<file path="src/rtl/lsu_pkg.sv">
// Shared widths and request/response records for the memory-stage load/store unit.
package lsu_pkg;
  localparam int ADDR_W = 10;
  localparam int DATA_W = 48;
  localparam int OFF_W  = 12;
  localparam int TAG_W  = 5;

  typedef struct packed {
    logic              is_store;
    logic [ADDR_W-1:0] addr;
    logic [DATA_W-1:0] wdata;
    logic [TAG_W-1:0]  tag;
    logic              fault;
  } lsu_req_t;

  typedef struct packed {
    logic [DATA_W-1:0] data;
    logic [TAG_W-1:0]  tag;
    logic              fault;
  } lsu_resp_t;

  function automatic logic [DATA_W-1:0] sext_off(input logic [OFF_W-1:0] off);
    return {{(DATA_W-OFF_W){off[OFF_W-1]}}, off};
  endfunction
endpackage

</file>
<file path="src/rtl/lsu_req_fifo.sv">
// In-order request queue; occupancy kept in a count register one bit wider than the pointers.
module lsu_req_fifo
  import lsu_pkg::*;
#(
  parameter int DEPTH = 4
) (
  input  logic                     clk,
  input  logic                     rst,
  input  logic                     push,
  input  lsu_req_t                 din,
  input  logic                     pop,
  output lsu_req_t                 dout,
  output logic                     full,
  output logic                     empty,
  output logic [$clog2(DEPTH):0]   count
);
  localparam int PW = $clog2(DEPTH);
  localparam int CW = PW + 1;

  lsu_req_t         slots [DEPTH];
  logic [PW-1:0]    wr_ptr, rd_ptr;
  logic             push_ok, pop_ok;

  assign full    = (count == CW'(DEPTH));
  assign empty   = (count == '0);
  assign push_ok = push && !full;
  assign pop_ok  = pop && !empty;
  assign dout    = slots[rd_ptr];

  always_ff @(posedge clk) begin
    if (push_ok) slots[wr_ptr] <= din;
  end

  always_ff @(posedge clk) begin
    if (rst) begin
      wr_ptr <= '0;
      rd_ptr <= '0;
      count  <= '0;
    end else begin
      if (push_ok) wr_ptr <= wr_ptr + 1'b1;
      if (pop_ok)  rd_ptr <= rd_ptr + 1'b1;
      case ({push_ok, pop_ok})
        2'b10:   count <= count + 1'b1;
        2'b01:   count <= count - 1'b1;
        default: ;
      endcase
    end
  end
endmodule

</file>
<file path="src/rtl/mem_stage_lsu.sv">
// Load/store unit in front of the data memory: EA adder, in-order queue, one op per cycle, registered load response.
// Optional address-range faulting is enabled by defining LSU_ADDR_FAULT_EN.
module mem_stage_lsu
  import lsu_pkg::*;
#(
  parameter int DEPTH = 4
) (
  input  logic              clk,
  input  logic              rst,
  input  logic              req_valid,
  output logic              req_ready,
  input  logic              req_is_store,
  input  logic [DATA_W-1:0] req_base,
  input  logic [OFF_W-1:0]  req_offset,
  input  logic [DATA_W-1:0] req_wdata,
  input  logic [TAG_W-1:0]  req_tag,
  output logic              resp_valid,
  input  logic              resp_ready,
  output logic [DATA_W-1:0] resp_data,
  output logic [TAG_W-1:0]  resp_tag,
  output logic              resp_fault,
  output logic              store_fault,
  output logic [ADDR_W-1:0] mem_address,
  output logic [DATA_W-1:0] mem_write_data,
  output logic              mem_read,
  output logic              mem_write,
  input  logic [DATA_W-1:0] mem_read_data,
  output logic              empty
);
  logic [DATA_W-1:0]    ea;
  logic                 ea_fault;
  lsu_req_t             enq, head;
  logic                 push, pop, load_go;
  logic                 q_full, q_empty;
  logic [$clog2(DEPTH):0] q_count;
  lsu_resp_t            resp_q;

  assign ea = req_base + sext_off(req_offset);

`ifdef LSU_ADDR_FAULT_EN
  // Any bit above the address field set means negative or past the top word.
  assign ea_fault = |ea[DATA_W-1:ADDR_W];
`else
  logic unused_ea_hi;
  assign unused_ea_hi = ^ea[DATA_W-1:ADDR_W];
  assign ea_fault     = 1'b0;
`endif

  assign enq = '{is_store: req_is_store, addr: ea[ADDR_W-1:0], wdata: req_wdata,
                 tag: req_tag, fault: ea_fault};

  assign req_ready = !q_full;
  assign push      = req_valid && !q_full;

  lsu_req_fifo #(.DEPTH(DEPTH)) u_fifo (
    .clk   (clk),
    .rst   (rst),
    .push  (push),
    .din   (enq),
    .pop   (pop),
    .dout  (head),
    .full  (q_full),
    .empty (q_empty),
    .count (q_count)
  );

  // A load at the head stalls everything behind it until the response slot frees.
  always_comb begin
    pop         = 1'b0;
    load_go     = 1'b0;
    mem_read    = 1'b0;
    mem_write   = 1'b0;
    store_fault = 1'b0;
    if (!rst && !q_empty) begin
      if (head.is_store) begin
        pop         = 1'b1;
        mem_write   = !head.fault;
        store_fault = head.fault;
      end else if (!resp_valid || resp_ready) begin
        pop      = 1'b1;
        load_go  = 1'b1;
        mem_read = !head.fault;
      end
    end
  end

  assign mem_address    = head.addr;
  assign mem_write_data = head.wdata;

  always_ff @(posedge clk) begin
    if (rst) begin
      resp_valid <= 1'b0;
      resp_q     <= '0;
    end else if (load_go) begin
      resp_valid  <= 1'b1;
      resp_q.data <= head.fault ? '0 : mem_read_data;
      resp_q.tag  <= head.tag;
      resp_q.fault <= head.fault;
    end else if (resp_ready) begin
      resp_valid <= 1'b0;
    end
  end

  assign resp_data  = resp_q.data;
  assign resp_tag   = resp_q.tag;
  assign resp_fault = resp_q.fault;
  assign empty      = (q_count == '0) && !resp_valid;
endmodule

</file>
<file path="config.mk">
export PLATFORM = asap7
export DESIGN_NAME = mem_stage_lsu
export DESIGN_NICKNAME = d
export VERILOG_FILES = /design/src/rtl/lsu_pkg.sv /design/src/rtl/lsu_req_fifo.sv /design/src/rtl/mem_stage_lsu.sv
export SDC_FILE = /design/constraint.sdc
export NUM_CORES = 1
export LEC_CHECK = 0
export BUFFER_PORTS_ARGS = -buffer_cell BUFx2_ASAP7_75t_R
export CAP_MARGIN = 20
export CORE_ASPECT_RATIO = 0.6
export CORE_MARGIN = 3
export CORE_UTILIZATION = 50
export CORNER = BC
export CTS_CLUSTER_DIAMETER = 25
export DETAILED_ROUTE_END_ITERATION = 10
export PLACE_DENSITY = 0.8
export SYNTH_ARGS = -nofsm -noshare
export SYNTH_HDL_FRONTEND = slang
export SYNTH_HIERARCHICAL = 1
export SYNTH_MINIMUM_KEEP_SIZE = 0
export SYNTH_SLANG_ARGS = --single-unit
</file>
<file path="constraint.sdc">
# times in ps, capacitances in fF
create_clock -name clk -period 310 [get_ports clk]
set_clock_uncertainty 10 [all_clocks]
set_input_delay 46.5 -clock clk [delete_from_list [all_inputs] [get_ports clk]]
set_output_delay 46.5 -clock clk [all_outputs]
set_load 2 [all_outputs]
</file>
==> reports/results.txt, run 1 <==
register bit count reported by yosys - 324
most frequent cells in the layout - BUFx2 (389), AO21x1 (355), DFFHQNx1 (321)
proportion of layout cells with a drive suffix above 1 - 33.8%
clk root buf - BUFx8
post-route core utilization - 59.6%
Clk network pwr share - 20.3%
first-pass GRT wire length - 7600 um
worst slew pin tran - 183 ps
M3 WL post-DR - 2300 um
leak pwr - 157 nW
GPL Wtd Cong - 0.528
CTS max path bufs - 3
DR vias - 15801
M2 WL - 1900 um
worst vdd ir - 9.88 mV
max cap viols - 0
failing checks - negative setup slack
Psw - 1.70 mW
Slew Viols, Final - 0
setup violators final - 3
outcome - finished, violations left
post-synthesis sequential area ratio - 42.8%
post-layout min period - 313 ps
WL/cell - 2.23 um
PwrDens - 22600 mW/mm2
crit path DAT - 256 ps
Sw Share - 29.3%
htree depth - 1
initial core utilization - 51.2%
clock buffer count from CTS - 17
final wirelength - 5050 um
final-report hold violation count - 0
synthesized instance count - 1765
largest net degree at the start of global routing - 99
critical path class - flop to output port
Overflow after GRT - 0
Routed Antenna Nets - 0
CTS tree - done
CP startpoint kind - flop
CP required - 254 ps
I/O pins - 284
TNS Setup - -5.59 ps
Total GRT Usage - 7.77%
Distinct cells, synth - 34
die height - 22.3 um
Max-Slew Margin vs Limit - 42.9%
RSZ-0062 raised after global routing - true
Final #Nets - 2270
Worst-path clk slew - 17 ps
ys async rst share - 0%
Sink Count - 324
routed vias/inst - 6.99
synth warn - 33
Core Region - 431 um2
Synth Cell Area - 221 um2
DRC - 0
combinational share of power - 29.4%
diodes inserted - 0
FMAX - 3200 MHz
Horiz. Die Dim - 33.1 um
Row Count - 59
Top FF cell, synth - DFFHQNx1
Pwr Total - 5.80 mW
Layout fillers - 2137
register share of total power - 50.3%
most common cell after layout, fill and taps aside - BUFx2
Critical Path Sink Type - output port
Post-Syn Area per Cell - 0.125 um2
worst-skew pair later-pin latency - 66 ps
DR iter-0 viols - 291
number of global-route vias before repair - 14516
Setup WS post-layout - -2.66 ps
IO Port Bufs - 243
internal power - 4.10 mW
Area Overhead vs Synth - 16.4%
largest fanout on the critical path - 56
Worst Hold Class - primary input to flop
Placed Instance Area - 235 um2
DIE AREA - 738 um2
routed wl M4 - 518 um
DP HPWL - 3330 um
hold_ws - 1.62 ps
DR pass1 iterations - 5
Final period util - 101%
Post-Layout Inst Area - 257 um2
==> routing by layer <==
layer	vias up	global-route usage (%)	part of all wire (%)
M1	6406	-	-
M2	8277	16.9	38
M3	895	15.2	46
M4	219	2.88	10
M5	4	2.92	6.4
M6	0	0.121	0.16
M7	-	0	0
==> synth_stat cells, types with 2 or more instances <==
cell type,instances,share of area [%]
OR2x4,2,0.11
BUFx6f,14,0.93
BUFx12f,6,0.71
MAJx2,4,0.24
OR4x1,5,0.23
OA21x2,54,2.5
OR3x1,5,0.20
AND2x4,3,0.20
AOI21x1,67,3.5
XOR2x2,12,0.87
AO221x1,2,0.13
NOR2x1,311,12
AND2x2,11,0.44
BUFx3,19,0.75
NAND2x1,67,2.7
BUFx2,87,2.9
AO21x1,356,14
OR2x2,12,0.48
OA211x2,78,4.1
INVx1,202,4.0
AND3x1,59,2.3
DFFHQNx1,324,43
AO21x2,39,1.8
OAI21x1,3,0.16
XNOR2x2,7,0.51
BUFx4f,8,0.42
==> cell families after synthesis <==
family / count (synthesis) / share of synthesized area [%]
adder cells (fa/ha/maj): 5 / 0.330
AND/OR/NAND/NOR: 478 / 19.1
AO/OA/AOI/OAI: 602 / 26.6
XOR/XNOR: 19 / 1.38
flip-flops: 324 / 42.8
other: 1 / 0.0198
buffers and inverters: 336 / 9.69
==> final cells by class <==
class | instances | area (um2) | area share (%)
repair buffers | 450 | 36.7 | 14.3
well taps | 148 | 4.32 | 1.68
inverters | 202 | 8.86 | 3.45
clock buffers | 26 | 6.72 | 2.62
tie cells | 4 | 0.175 | 0.0681
clock inverters | 3 | 0.554 | 0.216
multi-input cells | 1104 | 105 | 40.9
flip-flops and latches | 324 | 94.5 | 36.8
==> power groups by stage <==
stage | logic [mW] | registers (mW) | clock network (mW)
after floorplan | 1.40 | 2.94 | 0
after global placement | 1.61 | 2.96 | 0
after detailed placement | 1.64 | 2.97 | 0
after CTS | 1.70 | 2.92 | 1.19
after global routing | 1.79 | 2.94 | 1.23
final | 1.70 | 2.92 | 1.18
==> stage by stage <==
step | std cells | worst slack, ps
floorplan | 1768 | 24.7
CTS | 2252 | 0.108
global route | 2261 | -9.37
finish | 2261 | -2.66
detailed placement | 2055 | 33.8
global placement | 2055 | 38.5
==> flip-flops by register name, indices dropped and copies added, names as in the netlist, named ones only <==
register and count:
resp_valid 1, u_fifo/rd_ptr 2, u_fifo/count 3, u_fifo/wr_ptr 2, u_fifo/slots 260, resp_fault 1, resp_tag 5, resp_data 48
==> critical path, cell delays in order (launching register included) <==
cell and delay, ps:
DFFHQNx3 55, BUFx12f 18, BUFx10 25, NAND2x1 9
OA211x2 28, AO21x1 16, BUFx2 16
==> path summary, 6_finish.rpt <==
path	depth (start not counted)	slack, ps	startpoint	end
max reg2reg	9	10	u_fifo/count[1]	u_fifo/slots[0][16]
max	6	-3	flop	mem_write_data[40]
min	3	2	req_wdata[35]	u_fifo/slots[3][41]
min reg2reg	1	30	resp_fault	resp_fault
==> timing repair <==
item | in CTS | in global routing
setup buffers | 2 | 7
hold buffers | 165 | 0
cloned | 1 | 2
pin swaps | 1 | 26
gates resized for setup | 18 | 32
endpoints found under the setup margin | 52 | 55
endpoints found under the hold margin | 264 | 0
No activity file was read; power rests on OpenSTA's default activity.
==> run 2: changes to the inputs <==
--- a/config.mk
+++ b/config.mk
@@ -14,6 +14,7 @@
 export CTS_CLUSTER_DIAMETER = 25
 export DETAILED_ROUTE_END_ITERATION = 10
 export PLACE_DENSITY = 0.8
+export SETUP_SLACK_MARGIN = 10.0
 export SYNTH_ARGS = -nofsm -noshare
 export SYNTH_HDL_FRONTEND = slang
 export SYNTH_HIERARCHICAL = 1
==> reports/results.txt, run 2 (synthesized netlist as in run 1, its figures left out) <==
Core Region - 431 um2 (unchanged)
number of global-route vias before repair - 14581 (+0.45%)
I/O pins - 284 (unchanged)
clock buffer count from CTS - 17 (unchanged)
Sw Share - 29.4% (+0.063 points)
routed wl M4 - 517 um (-0.19%)
Placed Instance Area - 235 um2 (unchanged)
number of flip-flops in the largest register - 260 (unchanged)
internal power - 4.10 mW (about the same)
Final period util - 97.0% (-3.8 points)
htree depth - 1 (unchanged)
most frequent cells in the layout - BUFx2 (405), AO21x1 (354), DFFHQNx1 (320)
DR pass1 iterations - 4 (-1)
register share of total power - 50.3% (about the same)
final-report hold violation count - 0 (unchanged)
WP buf/inv - 4 (+1)
crit-path max cell delay - 57 ps (+2 ps)
worst vdd ir - 9.88 mV (about the same)
Top reg by flops - u_fifo/slots
CP required - 254 ps (about the same)
post-layout min period - 301 ps (-11.9 ps)
FMAX - 3320 MHz (+3.9%)
DR iter-0 viols - 294 (+1.0%)
worst-skew pair later-pin latency - 66 ps (about the same)
DRC - 0 (unchanged)
RSZ-0062 raised after global routing - true
most common cell after layout, fill and taps aside - BUFx2
routed vias/inst - 7.07 (+1.2%)
CTS tree - done
Slew Viols, Final - 0 (unchanged)
CP startpoint kind - flop
worst slew pin tran - 198 ps (+15.2 ps)
max cap viols - 0 (unchanged)
proportion of layout cells with a drive suffix above 1 - 34.2% (+0.41 points)
Psw - 1.71 mW (+0.30%)
Final #Nets - 2277 (+0.31%)
Sink Count - 324 (unchanged)
M2 WL - 1990 um (+4.7%)
Overflow after GRT - 0 (unchanged)
critical path class - flop to output port
final wirelength - 5190 um (+2.9%)
leak pwr - 161 nW (+2.4%)
die height - 22.3 um (unchanged)
Horiz. Die Dim - 33.1 um (unchanged)
Clk network pwr share - 20.3% (about the same)
Routed Antenna Nets - 0 (unchanged)
family with the most delay on the worst path - flip-flops
CP max stage cell - DFFHQNx3
M3 WL post-DR - 2360 um (+2.4%)
largest net degree at the start of global routing - 99 (unchanged)
critical path cell sequence - BUFx6f -> BUFx12f -> OA211x2 -> AO21x2 -> INVx2 -> AND3x4 -> BUFx6f
Worst-path clk slew - 24 ps (+7 ps)
diodes inserted - 0 (unchanged)
DR vias - 16034 (+1.5%)
Post-Layout Inst Area - 259 um2 (+0.76%)
Max-Slew Margin vs Limit - 38.1% (-4.8 points)
PwrDens - 22400 mW/mm2 (-0.67%)
Total GRT Usage - 7.82% (+0.046 points)
initial core utilization - 51.2% (unchanged)
WL/cell - 2.29 um (+2.5%)
combinational share of power - 29.4% (about the same)
CTS max path bufs - 3 (unchanged)
DIE AREA - 738 um2 (unchanged)
DP HPWL - 3330 um (unchanged)
Pwr Total - 5.80 mW (about the same)
first-pass GRT wire length - 7640 um (+0.59%)
Worst Hold Class - primary input to flop
outcome - finished, final reports clean
Critical Path Sink Type - output port
CP dominant cell by count - BUFx6f
hold_ws - 2.25 ps (+0.625 ps)
Row Count - 59 (unchanged)
GPL Wtd Cong - 0.528 (unchanged)
clk root buf - BUFx8
largest fanout on the critical path - 6 (-89%)
setup violators final - 0 (-3)
crit path DAT - 244 ps (-12 ps)
Highest Signal Layer - M6
Area Overhead vs Synth - 17.3%
IO Port Bufs - 243 (unchanged)
-- run 2: cell types whose count changed in the layout (fill, tap and decap cells not counted), moves of 2 or more --
cell / change
BUFx3: -19
BUFx2: +16
BUFx6f: +6
BUFx10: +3
AND3x4: +2
BUFx16f: +2
BUFx5: -2
-- run 2: worst paths after layout --
kind	startpoint	endpoint	slack, ps	cells after the start
min reg2reg	resp_fault	resp_fault	30	1
max reg2reg	u_fifo/count[1]	u_fifo/slots[0][13]	18	9
max	flop	mem_write	9	7
min	mem_read_data[32]	resp_data[32]	2	4
-- run 2: cell type report --
type	count	area (um2)
Sequential cell	324	94.6
Clock inverter	3	0.554
Fill cell	2117	172
Inverter	202	8.89
Multi-Input combinational cell	1104	105
Tap cell	148	4.32
Timing Repair Buffer	457	38.3
Clock buffer	26	6.72
Tie cell	4	0.175
-- run 2: worst reg2reg max path: cells and delay by family, from the launching register on --
kind                   cells  stage delay [ps]
and+or+nand+nor            5              138
buffers and inverters      2               36
DFF                        1               53
AOI/OAI and AO/OA          2               46
-- run 2: routing by layer --
metal	vias up	GRT usage, %
M1	6420	-
M2	8500	17.1
M3	890	15.3
M4	220	2.72
M5	4	2.93
M6	0	0.121
M7	-	0
-- run 2: per-stage QoR --
step | setup TNS, ps | setup WS [ps] | std cells | utilization, %
floorplan | 0 | 24.7 | 1768 | -
global placement | 0 | 38.5 | 2055 | 54.5
detailed placement | 0 | 33.8 | 2055 | 54.5
CTS | 0 | 6.30 | 2258 | 59.5
global route | -1.07 | -0.536 | 2268 | 60.1
finish | 0 | 9.20 | 2268 | 60.1
-- run 2: repair_timing --
action | CTS | global route
pin swaps | 6 | 11
gates resized for setup | 35 | 26
setup buffers | 6 | 5
cloned | 3 | 6
setup endpoints to repair | 53 | 62
hold buffers | 165 | 0
endpoints found under the hold margin | 264 | 0
-- run 2: power by group through the flow --
stage / registers (mW) / logic, mW / clock network (mW)
6_report: 2.92 / 1.71 / 1.18
5_1_grt: 2.95 / 1.80 / 1.23
4_1_cts: 2.92 / 1.70 / 1.19
3_5_place_dp: 2.97 / 1.64 / 0
3_3_place_gp: 2.96 / 1.61 / 0
2_1_floorplan: 2.94 / 1.40 / 0
